==> src/rtl/bit_scan_64b.sv <==
// bit_scan_64b -- set-bit sequencer built on a 64-bit priority encoder.
// It accepts a 64-bit mask and then emits the index of each set bit, one
// index per beat, on a valid/ready stream. Each emitted bit is cleared from
// the internal mask. When the mask is empty the block is ready for a new word.
//
// Ports of bit_scan_64b:
//   clk_i, rst_n_i             clock, asynchronous active-low reset
//   in_data_i/in_valid_i       mask to scan and its valid flag
//   in_ready_o                 high when the block can accept a word (IDLE)
//   flush_i                    synchronous abort of the current word
//   out_data_o                 index of the current set bit
//   out_seq_o                  beat number within the word
//   out_last_o                 high on the final beat of the word
//   out_empty_o                high when the accepted word was all-zero
//   out_valid_o/out_ready_i    output beat handshake
//   busy_o                     high while a word is being scanned
//
// Ports of enc_64b:
//   clk_i, rst_n_i             used only when REG_OUT=1
//   in_data_i                  vector to encode
//   idx_o                      index of the highest set bit (0 when none)
//   valid_o                    high when any bit is set

module enc_64b #(
  parameter bit REG_OUT = 1'b0
) (
  input  logic        clk_i,
  input  logic        rst_n_i,
  input  logic [63:0] in_data_i,
  output logic [5:0]  idx_o,
  output logic        valid_o
);

  logic [5:0] idx_c;
  logic       valid_c;
  logic [5:0] idx_q;
  logic       valid_q;

  // The highest set bit wins because later loop iterations overwrite earlier ones.
  always_comb begin
    idx_c   = 6'd0;
    valid_c = |in_data_i;
    for (int i = 0; i < 64; i++) begin
      if (in_data_i[i]) idx_c = 6'(i);
    end
  end

  always_ff @(posedge clk_i or negedge rst_n_i) begin
    if (!rst_n_i) begin
      idx_q   <= 6'd0;
      valid_q <= 1'b0;
    end else begin
      idx_q   <= idx_c;
      valid_q <= valid_c;
    end
  end

  assign idx_o   = REG_OUT ? idx_q   : idx_c;
  assign valid_o = REG_OUT ? valid_q : valid_c;

endmodule

// state | meaning
// IDLE  | waiting for a word; in_ready_o high
// SCAN  | presenting one beat per set bit of mask_r (or one empty beat)
module bit_scan_64b #(
  parameter bit MSB_FIRST = 1'b1
) (
  input  logic        clk_i,
  input  logic        rst_n_i,
  input  logic [63:0] in_data_i,
  input  logic        in_valid_i,
  output logic        in_ready_o,
  input  logic        flush_i,
  output logic [5:0]  out_data_o,
  output logic [6:0]  out_seq_o,
  output logic        out_last_o,
  output logic        out_empty_o,
  output logic        out_valid_o,
  input  logic        out_ready_i,
  output logic        busy_o
);

  typedef enum logic {IDLE, SCAN} state_t;

  state_t      state_r, state_n;
  logic [63:0] mask_r, mask_n;
  logic [6:0]  seq_r, seq_n;
  logic        empty_r, empty_n;

  logic [63:0] mask_rev;
  logic [63:0] enc_in;
  logic [5:0]  enc_idx;
  logic        enc_valid;
  logic [5:0]  idx_raw;
  logic        single;
  logic        scan;
  logic        hs;

  // Feeding the bit-reversed mask to the encoder turns the search for the
  // highest set bit into a search for the lowest set bit of the original.
  always_comb begin
    mask_rev = '0;
    for (int i = 0; i < 64; i++) mask_rev[i] = mask_r[63-i];
  end

  assign enc_in = MSB_FIRST ? mask_r : mask_rev;

  enc_64b #(.REG_OUT(1'b0)) u_enc (
    .clk_i     (clk_i),
    .rst_n_i   (rst_n_i),
    .in_data_i (enc_in),
    .idx_o     (enc_idx),
    .valid_o   (enc_valid)
  );

  assign idx_raw = MSB_FIRST ? enc_idx : (6'd63 - enc_idx);
  // x & (x-1) clears the lowest set bit, so it is zero when only one bit is set.
  assign single  = enc_valid && ((mask_r & (mask_r - 64'd1)) == 64'd0);
  assign scan    = (state_r == SCAN);
  assign hs      = scan && out_ready_i;

  assign in_ready_o  = !scan;
  assign busy_o      = scan;
  assign out_valid_o = scan;
  assign out_data_o  = (scan && !empty_r) ? idx_raw : 6'd0;
  assign out_seq_o   = scan ? seq_r : 7'd0;
  assign out_last_o  = scan && (empty_r || single);
  assign out_empty_o = scan && empty_r;

  always_comb begin
    state_n = state_r;
    mask_n  = mask_r;
    seq_n   = seq_r;
    empty_n = empty_r;
    case (state_r)
      IDLE: begin
        if (!flush_i && in_valid_i) begin
          mask_n  = in_data_i;
          seq_n   = 7'd0;
          empty_n = (in_data_i == 64'd0);
          state_n = SCAN;
        end
      end
      SCAN: begin
        if (hs) begin
          mask_n = mask_r & ~(64'd1 << out_data_o);
          seq_n  = seq_r + 7'd1;
          if (out_last_o) state_n = IDLE;
        end
        // A beat that hands off together with a flush has still been delivered.
        if (flush_i) begin
          state_n = IDLE;
          mask_n  = 64'd0;
          empty_n = 1'b0;
        end
      end
      default: state_n = IDLE;
    endcase
  end

  always_ff @(posedge clk_i or negedge rst_n_i) begin
    if (!rst_n_i) begin
      state_r <= IDLE;
      mask_r  <= 64'd0;
      seq_r   <= 7'd0;
      empty_r <= 1'b0;
    end else begin
      state_r <= state_n;
      mask_r  <= mask_n;
      seq_r   <= seq_n;
      empty_r <= empty_n;
    end
  end

endmodule

==> config.mk <==
export PLATFORM = ihp-sg13g2
export DESIGN_NAME = bit_scan_64b
export DESIGN_NICKNAME = d
export VERILOG_FILES = /design/src/rtl/bit_scan_64b.sv
export SDC_FILE = /design/constraint.sdc
export NUM_CORES = 1
export LEC_CHECK = 0
export ABC_CLOCK_PERIOD_IN_PS = 2200
export BUFFER_PORTS_ARGS = -buffer_cell sg13g2_buf_4
export CAP_MARGIN = 20
export CORE_ASPECT_RATIO = 0.6
export CORE_UTILIZATION = 49
export CTS_BUF_LIST = sg13g2_buf_8
export CTS_CLUSTER_DIAMETER = 50
export CTS_CLUSTER_SIZE = 6
export DETAILED_ROUTE_END_ITERATION = 6
export PLACE_DENSITY = 0.81
export REMOVE_ABC_BUFFERS = 1
export SYNTH_ARGS = -nofsm -noshare
export SYNTH_HDL_FRONTEND = slang
export SYNTH_SLANG_ARGS = --single-unit
==> constraint.sdc <==
create_clock -name clk_i -period 2.2 [get_ports clk_i]
set_input_delay 0.22 -clock clk_i [delete_from_list [all_inputs] [get_ports clk_i]]
set_output_delay 0.22 -clock clk_i [all_outputs]
set_load 0.005 [all_outputs]
# Word level (Yosys, flattened, before mapping)
# Cells that the tools add are included.
[word_totals]
regBits = 73
out_inout_bits = 18
elab_cells = 111
[classes]
add_sub_neg = 2
n_eq_ne = 4
n_shift = 1
muxes = 80
bitwise = 4
n_reduce_logical = 16
[ops]
columns = ["cell", "n"]
rows = [
  ["$mux W6", 63],
  ["$mux W64", 3],
  ["$and A64 B64 Y64", 2],
  ["$logic_not A64 Y1", 2],
  ["$pmux W64 S2", 1],
  ["$not A64 Y64", 1],
  ["$reduce_or A64 Y1", 1],
  ["$shl A1 B6 Y64 const A", 1],
  ["$sub A64 B1 Y64 const B", 1],
  ["$mux W7", 3],
  ["$pmux W7 S2", 1],
  ["$add A7 B1 Y7 const B", 1],
  ["$mux W1", 7],
  ["$logic_and A1 B1 Y1", 6],
  ["$reduce_and A2 Y1", 3],
  ["$ne A2 B2 Y1 const B", 2],
  ["$pmux W1 S2", 2],
  ["$logic_not A1 Y1", 3],
  ["$ne A3 B2 Y1 const B", 1],
  ["$ne A2 B1 Y1 const B", 1],
  ["$logic_or A1 B1 Y1", 1],
  ["$not A1 Y1", 1],
]

# Longest topological paths before layout
# Gate-level depths: netlist (run 1).
[depth]
word_depth = 70
mapped_depth = 12
mapped_depth_nobuf = 9

# Hierarchy
# A second synthesis (run 1) with hierarchy kept.
[hier_totals]
hier_cells = 820
hier_area_um2 = 10403.4
[modules_own_cells]
columns = ["mod", "instances", "cells_each", "area_each_um2", "seq_area_each_um2"]
rows = [
  ["bit_scan_64b", 1, 670, 8937.4, 3576.2],
  ["enc_64b", 1, 150, 1466.0, 0.0],
]

# Worst setup path before layout (run 1)
# Ideal clock, no wire load.
[synth_path]
path_kind = "reg2out"
start = "register mask_r[24], in the netlist enc_in[24]"
end = "output port out_last_o"
arrival_time_ps = 1570
required_ps = 1980
setup_slack_ps = 410
path_stages_with_launch = 12
path_buffers = 3
path_cell_list = "dfrbpq_1 -> buf_2 -> nor4_1 -> and4_1 -> buf_2 -> and2_1 -> buf_2 -> nand2_1 -> a21o_1 -> or4_1 -> nor4_1 -> or2_1"
[synth_via]
elab_chain_len = 6
elab_cells_between_ends = 7
cone_classes = "1 x add/sub; 1 x bitwise; 5 x reduce/logical"
[synth_lines]
columns = ["element", "line_no", "source"]
rows = [
  ["start: declaration", "87", "logic [63:0] mask_r, mask_n;"],
  ["start signal: assignment", "170", "mask_r <= mask_n;"],
  ["$sub A64 B1 Y64", "119", "assign single = enc_valid && ((mask_r & (mask_r - 64'd1)) == 64'd0);"],
  ["$and A64 B64 Y64", "119", ""],
  ["$logic_not A64 Y1", "119", ""],
  ["$logic_and A1 B1 Y1 (*)", "119", ""],
  ["$logic_or A1 B1 Y1 (*)", "128", "assign out_last_o = scan && (empty_r || single);"],
  ["$logic_and A1 B1 Y1 (*)", "128", ""],
  ["end: declaration", "77", "output logic out_last_o,"],
]
# Mark *: on every way between the ends. The rest lies on a longest branch, timed or not.

# Final worst setup path (run 1)
[layout_path]
start = "register mask_r[2], in the netlist enc_in[2]"
end = "output port out_last_o"
# The elaborated chain is that of the path after synthesis.

==> results of run 1 <==
==> kinds of logic after synthesis <==
logic type / after synthesis
AO/OA/AOI/OAI: 211
AND/OR/NAND/NOR: 422
XOR/XNOR: 1
flip-flops: 73
buffers and inverters: 120
==> per-layer routing <==
layer,wire length (um),vias up,track usage [%]
Metal3,17380,422,24.50
Metal5,1258,-,1.419
Metal2,12450,3248,24.35
Metal1,-,3354,-
Metal4,2009,75,0.6380
==> power groups by stage <==
| stage | Sequential [mW] | Combinational [mW] | Clock [mW] |
|---|---|---|---|
| floorplan | 2.30 | 0.758 | 0 |
| global placement | 2.30 | 1.42 | 0 |
| detailed placement | 2.30 | 1.44 | 0 |
| CTS | 2.30 | 1.46 | 0.955 |
| global route | 2.33 | 1.69 | 1.01 |
| finish | 2.32 | 1.59 | 0.952 |
==> state kept, by name, indices dropped and copies added (netlist names) <==
register	flops
busy_o	1
empty_r	1
enc_in	64
seq_r	7
==> worst register-to-register path: stages (launching register included) <==
cell	delay, ns
sg13g2_dfrbpq_1	0.22
sg13g2_buf_1	0.14
sg13g2_nor4_2	0.27
sg13g2_nand4_1	0.29
sg13g2_a21oi_2	0.13
sg13g2_nand2b_2	0.14
sg13g2_inv_4	0.05
sg13g2_nor3_1	0.31
sg13g2_nand2_1	0.17
sg13g2_nor3_1	0.15
sg13g2_o21ai_1	0.10
==> stage by stage <==
stage / hold slack [ns] / TNS, ns / power, mW
5_1_grt: 0.1175 / -0.1684 / 5.034
3_3_place_gp: 0.3164 / 0 / 3.721
4_1_cts: 0.1253 / -0.02387 / 4.715
3_5_place_dp: 0.3146 / 0 / 3.745
6_report: 0.1474 / -0.01901 / 4.857
2_1_floorplan: 0.2867 / -106.54 / 3.062
==> repair_timing <==
| item | in CTS | in global routing |
|---|---|---|
| setup endpoints to repair | 2 | 7 |
| setup buffers | 10 | 18 |
| pin swaps | 14 | 26 |
| hold endpoints to repair | 0 | 0 |
| resized for setup | 13 | 28 |
==> layout make-up <==
cell class	count	area, um^2	area share [%]
multi-input cells	634	6243	48.17
flip-flops and latches	73	3607	27.83
repair buffers	242	2457	18.95
clock buffers	17	401.0	3.093
inverters	38	215.9	1.666
clock inverters	7	38.10	0.2940
==> synthesized netlist by cell type (3+ instances only) <==
cell type / instances
sg13g2_buf_2: 18
sg13g2_nand2b_1: 20
sg13g2_or2_1: 26
sg13g2_inv_1: 35
sg13g2_nor2b_1: 10
sg13g2_nand3_1: 20
sg13g2_a22oi_1: 30
sg13g2_nor3_1: 34
sg13g2_a221oi_1: 15
sg13g2_nand2_1: 112
sg13g2_nand4_1: 25
sg13g2_nor4_1: 43
sg13g2_nor4_2: 12
sg13g2_or3_1: 7
sg13g2_o21ai_1: 90
sg13g2_nor2_1: 59
sg13g2_and2_1: 24
sg13g2_a21oi_1: 54
sg13g2_buf_1: 41
sg13g2_and3_1: 4
sg13g2_a21o_1: 20
sg13g2_buf_8: 19
sg13g2_buf_4: 3
sg13g2_dfrbpq_1: 73
sg13g2_nor3_2: 5
sg13g2_and4_1: 5
sg13g2_or4_1: 9
==> worst min path at each step <==
stage / start / endpoint / cells after the start
after floorplan: empty_r / empty_r / 2
after global placement: enc_in[61] / enc_in[61] / 2
after detailed placement: enc_in[61] / enc_in[61] / 2
after CTS: in_data_i[61] / enc_in[61] / 3
after global routing: in_data_i[61] / enc_in[61] / 3
final: in_data_i[61] / enc_in[61] / 3
==> qor.yml, run 1 <==
outcome: "finished, violations left"
failed_checks: "max-fanout violations, negative setup slack"
tritoncts_clock_tree: "done"
synth_seq_cells: 73
clockBufferDepth: 2
die_area_um2: 34200
drv_slew: 0
r2r-end: "enc_in[38]"
most_frequent_cells_in_the_layout: "136 x sg13g2_buf_1, 109 x sg13g2_nand2_1, 90 x sg13g2_o21ai_1, 88 x sg13g2_buf_4, 57 x sg13g2_nor2_1"
drv_fanout: 1
synth.top_cell.area_share_pct: 32.88
power_switching_mw: 1.578
pwr-share-seq_pct: 47.7
vdd_drop_max_mv: 5.817
layout-drive-gt1-share_pct: 18.30
critical_path_buf_inv_count: 2
clk_transition_reported_paths_ns: 0.03
synth_comb_area_leader: "simple AND/OR/NAND/NOR gates"
portBuffers: 86
synth.lib_cells_used.distinct: 36
synthTopCellsByArea: "sg13g2_dfrbpq_1 33%, sg13g2_o21ai_1 7.5%, sg13g2_nand2_1 7.5%"
worstPathArrival_ns: 2.00
drc: 0
wl_per_cell_um: 32.74
synth.mux.area_fraction_pct: 0
yosysWarnings: 1
number_of_tap_cells_added_at_floorplan: 0
power_per_cell_area_nw_per_um2: 374.7
crit_path_start_kind: "flop"
htree_num_levels: 4
crit_end: "out_last_o"
path_depth: 10
hold_viol: 0
drt_first_pass_iters: 5
r2r.worst_path.cells: 10
syn-instance-count: 827
final_antenna_net_count: 0
p_leak_nw: 621.8
synth_top_flop_cell: "sg13g2_dfrbpq_1"
syn-cell-area_um2: 10880
placedInstanceArea_um2: 12130
timing.critical_path.max_delay_family: "simple AND/OR/NAND/NOR gates"
post-route-util_pct: 59.53
dpl_hpwl_um: 26880
grt_pass1_wl_um: 48690
place_worst_setup_slack_ns: 0.04413
drt-total-wl_um: 33100
p_clk_share_pct: 19.6
report.final.setup_viol: 1
grt_max_degree: 17
finClkSkew_ns: 0.008965
drt-initial-drc-count: 617
synth_compound_gate_area_share_pct: 19.61
die_w_um: 227.3
num-nets-final: 1075
cp_data_required_time_ns: 1.98
final_cells: 1011
switching_share_pct: 32.49
unrepaired_setup_endpoints_after_global_routing: "yes"
setup_ws_ns: -0.01901
post-route-min-period_ns: 2.219
tightestPinTransition_ns: 0.4814
n_fill_cell: 1203
max_slew_margin_pct: 80.80
via_per_inst: 7.022
clock-sinks: 73
timing.max_cap.violations: 0
post-synth-top-area-cell: "sg13g2_dfrbpq_1"
slowest_delay_ns: 0.24
grt_util_all_layers_pct: 12.81
min_path_type: "input pin to flop"
syn_avg_cell_area_um2: 13.15
path_cells: "nor4_2, and4_2, buf_8, and2_1, nand4_1, o21ai_1, nand4_1, nor4_2, or2_1, buf_4"
internal_power_mw: 3.279
gr-total-overflow: 0
start_util_pct: 49.96
critical-path-slowest-cell: "sg13g2_and4_2"
startpoint_of_the_worst_setup_timing_path: "enc_in[2]"
finalInstanceArea_um2: 12960
comb_power_share_pct: 32.7
place.detailed.instances: 959
via_count_of_the_first_global_routing_pass: 7197
worst_r2r_startpoint: "enc_in[48]"
clock_latency_ns: 0.24
worst-path-max-fanout: 6
antenna_cells_inserted: 0
hold_buffers: 0
floorplan.io_pins: 87
placementRows: 30
gp_routability_congestion: 0.5835
worst-r2r-setup-slack_ns: 0.10
commonest_non_fill_non_tap_cell_in_the_layout: "sg13g2_buf_1"
post_synth_xor_area_fraction_pct: 0.1335
fmax_mhz: 450.7
route.vias.total: 7099
timing_worst_setup_path_type: "flop to output port"
clock-root-buffer: "sg13g2_buf_8"
die_h_um: 150.4
numCtsBuffers: 17
core_region_area_um2: 21770
area_growth_pct: 19.17
antenna_found_initial: 0
min_period_over_period_pct: 100.9
synth.yosys.seq_area_share_pct: 32.88
crit_path_end_kind: "output port"
synth_simple_gate_area_share_pct: 36.50
Note: power is estimated with default switching activity, not from simulation.
==> run 2, diff against run 1 <==
- CELL_PAD_IN_SITES_DETAIL_PLACEMENT: unset -> 0
- CELL_PAD_IN_SITES_GLOBAL_PLACEMENT: unset -> 1
- CORE_UTILIZATION: 49 -> 47
- PLACE_DENSITY: 0.81 -> 0.95
==> qor.yml, run 2 (synthesis results as in run 1) <==
p_leak_nw: 653.3  # +5.1%
wl_per_cell_um: 33.97  # +3.8%
drv_slew: 0  # unchanged
power_per_cell_area_nw_per_um2: 381.6  # +1.8%
number_of_tap_cells_added_at_floorplan: 0  # unchanged
largest_register_ffs: 64  # unchanged
hold_start: "in_data_i[30]"
cp_data_required_time_ns: 1.98  # about the same
clock-sinks: 73  # unchanged
worstPathArrival_ns: 2.00  # about the same
most_frequent_cells_in_the_layout: "111 x sg13g2_nand2_1, 109 x sg13g2_buf_1, 90 x sg13g2_o21ai_1, 87 x sg13g2_buf_4, 66 x sg13g2_dfrbpq_1"
setup_total_negative_slack_ns: -0.02049  # -0.001480 ns
critical_path_buf_inv_count: 1  # -1
grt_max_degree: 17  # unchanged
min_path_type: "input pin to flop"
tritoncts_clock_tree: "done"
crit_path_start_kind: "flop"
grt_pass1_wl_um: 48820  # +0.25%
worst_r2r_startpoint: "enc_in[15]"
grt_util_all_layers_pct: 12.11  # -0.70 points
numCtsBuffers: 17  # unchanged
max_slew_margin_pct: 77.95  # -2.9 points
dpl_hpwl_um: 26750  # -0.49%
global_route.usage.metal2_pct: 23.17  # -1.2 points
antenna_cells_inserted: 0  # unchanged
num-nets-final: 1043  # -3.0%
wl_metal3_um: 17490  # +0.66%
area_growth_pct: 16.56
timing_worst_setup_path_type: "flop to output port"
gr-max-usage-layer: "Metal3"
timing.max_cap.violations: 0  # unchanged
floorplan.io_pins: 87  # unchanged
path_cells: "or2_1, nand2_1, nand4_1, nor2_1, nand4_1, or4_1, nor4_2, or2_1, buf_4"
min_period_over_period_pct: 100.9  # about the same
placementRows: 30  # unchanged
clockBufferDepth: 2  # unchanged
worst-path-max-fanout: 6  # unchanged
worst-r2r-setup-slack_ns: 0.06  # -0.04 ns
antenna_found_initial: 0  # unchanged
critical-path-slowest-cell: "sg13g2_or4_1"
post-route-min-period_ns: 2.220  # +0.001480 ns
metal3_track_demand_over_resource_pct: 23.49  # -1.0 points
dr_wl_metal4_um: 1788  # -11%
drt-total-wl_um: 33260  # +0.48%
r2r-end: "enc_in[17]"
vdd_drop_max_mv: 7.270  # +25%
hold_end: "enc_in[30]"
r2r.worst_path.cells: 11  # +1
outcome: "finished, violations left"
drc: 0  # unchanged
die_h_um: 152.8  # +1.6%
start_util_pct: 48.98  # -0.98 points
clk_transition_reported_paths_ns: 0.03  # about the same
hold_buffers: 0  # unchanged
gp_routability_congestion: 0.5606  # -3.9%
core_region_area_um2: 22210  # +2.0%
clock_latency_ns: 0.23  # about the same
clock-root-buffer: "sg13g2_buf_8"
setup_ws_ns: -0.02049  # -0.001480 ns
timing.critical_path.max_delay_family: "simple AND/OR/NAND/NOR gates"
hold_viol: 0  # unchanged
drt_first_pass_iters: 5  # unchanged
drv_fanout: 1  # unchanged
portBuffers: 86  # unchanged
slowest_delay_ns: 0.28  # +0.04 ns
finClkSkew_ns: 0.005066  # -0.003899 ns
crit_path_end_kind: "output port"
gr-usage-metal4_pct: 0.3237  # -0.31 points
via_per_inst: 7.080  # +0.82%
layout-drive-gt1-share_pct: 17.06  # -1.2 points
fmax_mhz: 450.4  # about the same
unrepaired_setup_endpoints_after_global_routing: "yes"
final_antenna_net_count: 0  # unchanged
die_area_um2: 35370  # +3.4%
via_count_of_the_first_global_routing_pass: 6999  # -2.8%
gr-total-overflow: 0  # unchanged
final_cells: 979  # -3.2%
report.final.setup_viol: 1  # unchanged
tightestPinTransition_ns: 0.5529  # +0.07147 ns
place.detailed.instances: 939  # -2.1%
hold_depth: 3  # unchanged
die_w_um: 231.4  # +1.8%
failed_checks: "max-fanout violations, negative setup slack"
commonest_non_fill_non_tap_cell_in_the_layout: "sg13g2_nand2_1"
drt-initial-drc-count: 638  # +3.4%
wl_on_metal2_um: 12830  # +3.0%
htree_num_levels: 4  # unchanged
route.vias.total: 6931  # -2.4%
## run 2: layout make-up
cell class	count	area, um^2
clock buffers	17	401.0
clock inverters	7	38.10
fillers	1284	9529
inverters	38	215.9
multi-input cells	634	6225
flip-flops and latches	73	3589
repair buffers	210	2210
## run 2: tightest hold or removal path: cells and delay by family
family	cells	cell delay [ns]
AND/OR/NAND/NOR	1	0.03
buffers and inverters	1	0.06
AO/OA/AOI/OAI	1	0.04
## run 2: metrics by stage
stage	power, mW	utilization (%)	hold slack, ns	setup WS (ns)	area [um^2]
2_1_floorplan	3.062	-	0.2867	-1.927	9910
3_3_place_gp	3.722	53.90	0.2889	0.1068	11970
3_5_place_dp	3.736	53.90	0.3061	0.03051	11970
4_1_cts	4.730	56.67	0.1307	0.001158	12590
5_1_grt	5.015	57.09	0.1362	-0.1331	12680
6_report	4.838	57.09	0.1497	-0.02049	12680
## run 2: per-layer routing
metal | up-vias | share of wire, %
Metal2 | 3247 | 39
Metal5 | - | 3.4
Metal1 | 3281 | -
Metal3 | 347 | 53
Metal4 | 56 | 5.4
## run 2: how the worst max path moves through the flow
stage / from / to / cells after the start
6_report: enc_in[61] / out_last_o / 9
5_1_grt: enc_in[38] / out_last_o / 10
4_1_cts: enc_in[6] / out_last_o / 10
3_5_place_dp: enc_in[6] / out_last_o / 10
3_3_place_gp: enc_in[6] / out_last_o / 10
2_1_floorplan: busy_o / enc_in[43] / 6
## run 2: power by group
part           internal [mW]  switching (mW)
Sequential              2.10           0.238
Clock                  0.572           0.405
Combinational          0.566           0.953
Total                   3.24            1.60
## run 2: what timing repair did
| action | 4_1_cts | 5_1_grt |
|---|---|---|
| setup buffers | 8 | 8 |
| cloned | 0 | 0 |
| setup endpoints to repair | 1 | 3 |
| gates resized for setup | 19 | 10 |
| pin swaps | 10 | 14 |
| hold endpoints to repair | 0 | 0 |
==> run 3, diff against run 2 <==
- TNS_END_PERCENT: unset -> 5
==> qor.yml, run 3 (synthesis results as in run 1) <==
crit_path_end_kind: "output port"
wl_per_cell_um: 33.98  # about the same
most_frequent_cells_in_the_layout: "111 x sg13g2_nand2_1, 108 x sg13g2_buf_1, 90 x sg13g2_o21ai_1, 87 x sg13g2_buf_4, 66 x sg13g2_dfrbpq_1"
via_per_inst: 7.057  # -0.32%
dr_wl_metal4_um: 1836  # +2.7%
drt-initial-drc-count: 662  # +3.8%
r2r.worst_path.cells: 11  # unchanged
clockBufferDepth: 2  # unchanged
core_region_area_um2: 22210  # unchanged
min_period_over_period_pct: 102.2  # +1.3 points
finClkSkew_ns: 0.008378  # +0.003312 ns
start_util_pct: 48.98  # unchanged
post-route-min-period_ns: 2.248  # +0.02754 ns
setup_ws_ns: -0.04803  # -0.02754 ns
drv_fanout: 1  # unchanged
placementRows: 30  # unchanged
vdd_drop_max_mv: 6.638  # -8.7%
worst-r2r-setup-slack_ns: 0.07  # about the same
outcome: "finished, violations left"
power_per_cell_area_nw_per_um2: 381.6  # about the same
area_growth_pct: 16.41
n_fill_cell: 1286  # +0.16%
hold_end: "enc_in[30]"
portBuffers: 86  # unchanged
tightestPinTransition_ns: 0.4984  # -0.05451 ns
drt-total-wl_um: 33200  # -0.18%
hold_buffers: 0  # unchanged
grt_max_degree: 17  # unchanged
grt_pass1_wl_um: 48820  # unchanged
area_of_all_sequential_standard_cells_um2: 3589  # unchanged
route.vias.total: 6895  # -0.52%
largest_register_ffs: 64  # unchanged
die_w_um: 231.4  # unchanged
hold_start: "in_data_i[30]"
gp_routability_congestion: 0.5606  # unchanged
clk_transition_reported_paths_ns: 0.04  # about the same
antenna_found_initial: 0  # unchanged
total_power_mw: 4.832  # -0.13%
timing_worst_setup_path_type: "flop to output port"
die_h_um: 152.8  # unchanged
tritoncts_clock_tree: "done"
commonest_non_fill_non_tap_cell_in_the_layout: "sg13g2_nand2_1"
multiInputGateArea_um2: 6225  # unchanged
failed_checks: "max-fanout violations, negative setup slack"
wl_metal3_um: 17560  # +0.38%
drc: 0  # unchanged
report.final.setup_viol: 1  # unchanged
hold_viol: 0  # unchanged
clock_latency_ns: 0.24  # about the same
fmax_mhz: 444.8  # -1.2%
die_area_um2: 35370  # unchanged
clock-sinks: 73  # unchanged
num-nets-final: 1041  # -0.19%
unrepaired_setup_endpoints_after_global_routing: "yes"
wl_on_metal2_um: 12770  # -0.51%
crit_path_start_kind: "flop"
cp_data_required_time_ns: 1.98  # about the same
final_antenna_net_count: 0  # unchanged
drt_first_pass_iters: 5  # unchanged
max_slew_margin_pct: 80.12  # +2.2 points
p_leak_nw: 654.2  # +0.14%
htree_num_levels: 4  # unchanged
dpl_hpwl_um: 26750  # unchanged
floorplan.io_pins: 87  # unchanged
number_of_tap_cells_added_at_floorplan: 0  # unchanged
hold_depth: 3  # unchanged
clock-root-buffer: "sg13g2_buf_8"
via_count_of_the_first_global_routing_pass: 6999  # unchanged
timing.max_cap.violations: 0  # unchanged
r2r-end: "enc_in[17]"
worstPathArrival_ns: 2.03  # +0.03 ns
grt_util_all_layers_pct: 12.11  # unchanged
layout-drive-gt1-share_pct: 16.99  # -0.067 points
numCtsBuffers: 17  # unchanged
drv_slew: 0  # unchanged
antenna_cells_inserted: 0  # unchanged
post-route-util_pct: 57.02  # -0.073 points
min_path_type: "input pin to flop"
gr-total-overflow: 0  # unchanged
worst-path-max-fanout: 6  # unchanged
worst_r2r_startpoint: "enc_in[15]"
run 3: layer usage:
| layer | global-route usage, % | share of wire, % |
|---|---|---|
| Metal4 | 0.3237 | 5.5 |
| Metal2 | 23.17 | 38 |
| Metal5 | 1.137 | 3.1 |
| Metal3 | 23.49 | 53 |
run 3: per-stage QoR:
step,setup WS [ns],hold slack (ns),cell area [um^2],instances,TNS (ns)
2_1_floorplan,-1.927,0.2867,9910,745,-106.54
3_3_place_gp,0.1068,0.2889,11970,939,0
3_5_place_dp,0.03051,0.3061,11970,939,0
4_1_cts,0.001158,0.1307,12590,971,0
5_1_grt,-0.1331,0.1362,12660,977,-0.1376
6_report,-0.04803,0.1472,12660,977,-0.04803
run 3: power by group:
| group | total [mW] | internal, mW | switching (mW) |
|---|---|---|---|
| Combinational | 1.51 | 0.559 | 0.951 |
| Sequential | 2.34 | 2.10 | 0.239 |
| Clock | 0.979 | 0.572 | 0.407 |
| Total | 4.83 | 3.24 | 1.60 |
run 3: how the worst max path moves through the flow:
stage / end / slack, ns / startpoint
finish: out_last_o / -0.05 / enc_in[61]
global route: out_last_o / -0.13 / enc_in[38]
detailed placement: out_last_o / 0.03 / enc_in[6]
CTS: out_last_o / 0.001 / enc_in[6]
global placement: out_last_o / 0.11 / enc_in[6]
floorplan: enc_in[43] / -1.93 / busy_o
run 3: area by class of cell:
class | count | area share (%)
clock buffer | 17 | 3.167
clock inverter | 7 | 0.3009
inverter | 38 | 1.705
multi-input combinational | 634 | 49.16
sequential | 73 | 28.34
timing repair buffer | 208 | 17.32
run 3: repair_timing:
item,4_1_cts,5_1_grt
resized for setup,19,9
setup buffers,8,6
endpoints found under the hold margin,0,0
pin swaps,10,13
endpoints found under the setup margin,1,3
run 3: critical path: stages, from the launching register on:
cell,delay [ns]
sg13g2_dfrbpq_1,0.26
sg13g2_or2_1,0.19
sg13g2_nand2_1,0.11
sg13g2_nand4_1,0.24
sg13g2_nor2_1,0.14
sg13g2_nand4_1,0.21
sg13g2_or4_1,0.28
sg13g2_nor4_2,0.18
sg13g2_or2_1,0.11
sg13g2_buf_4,0.08
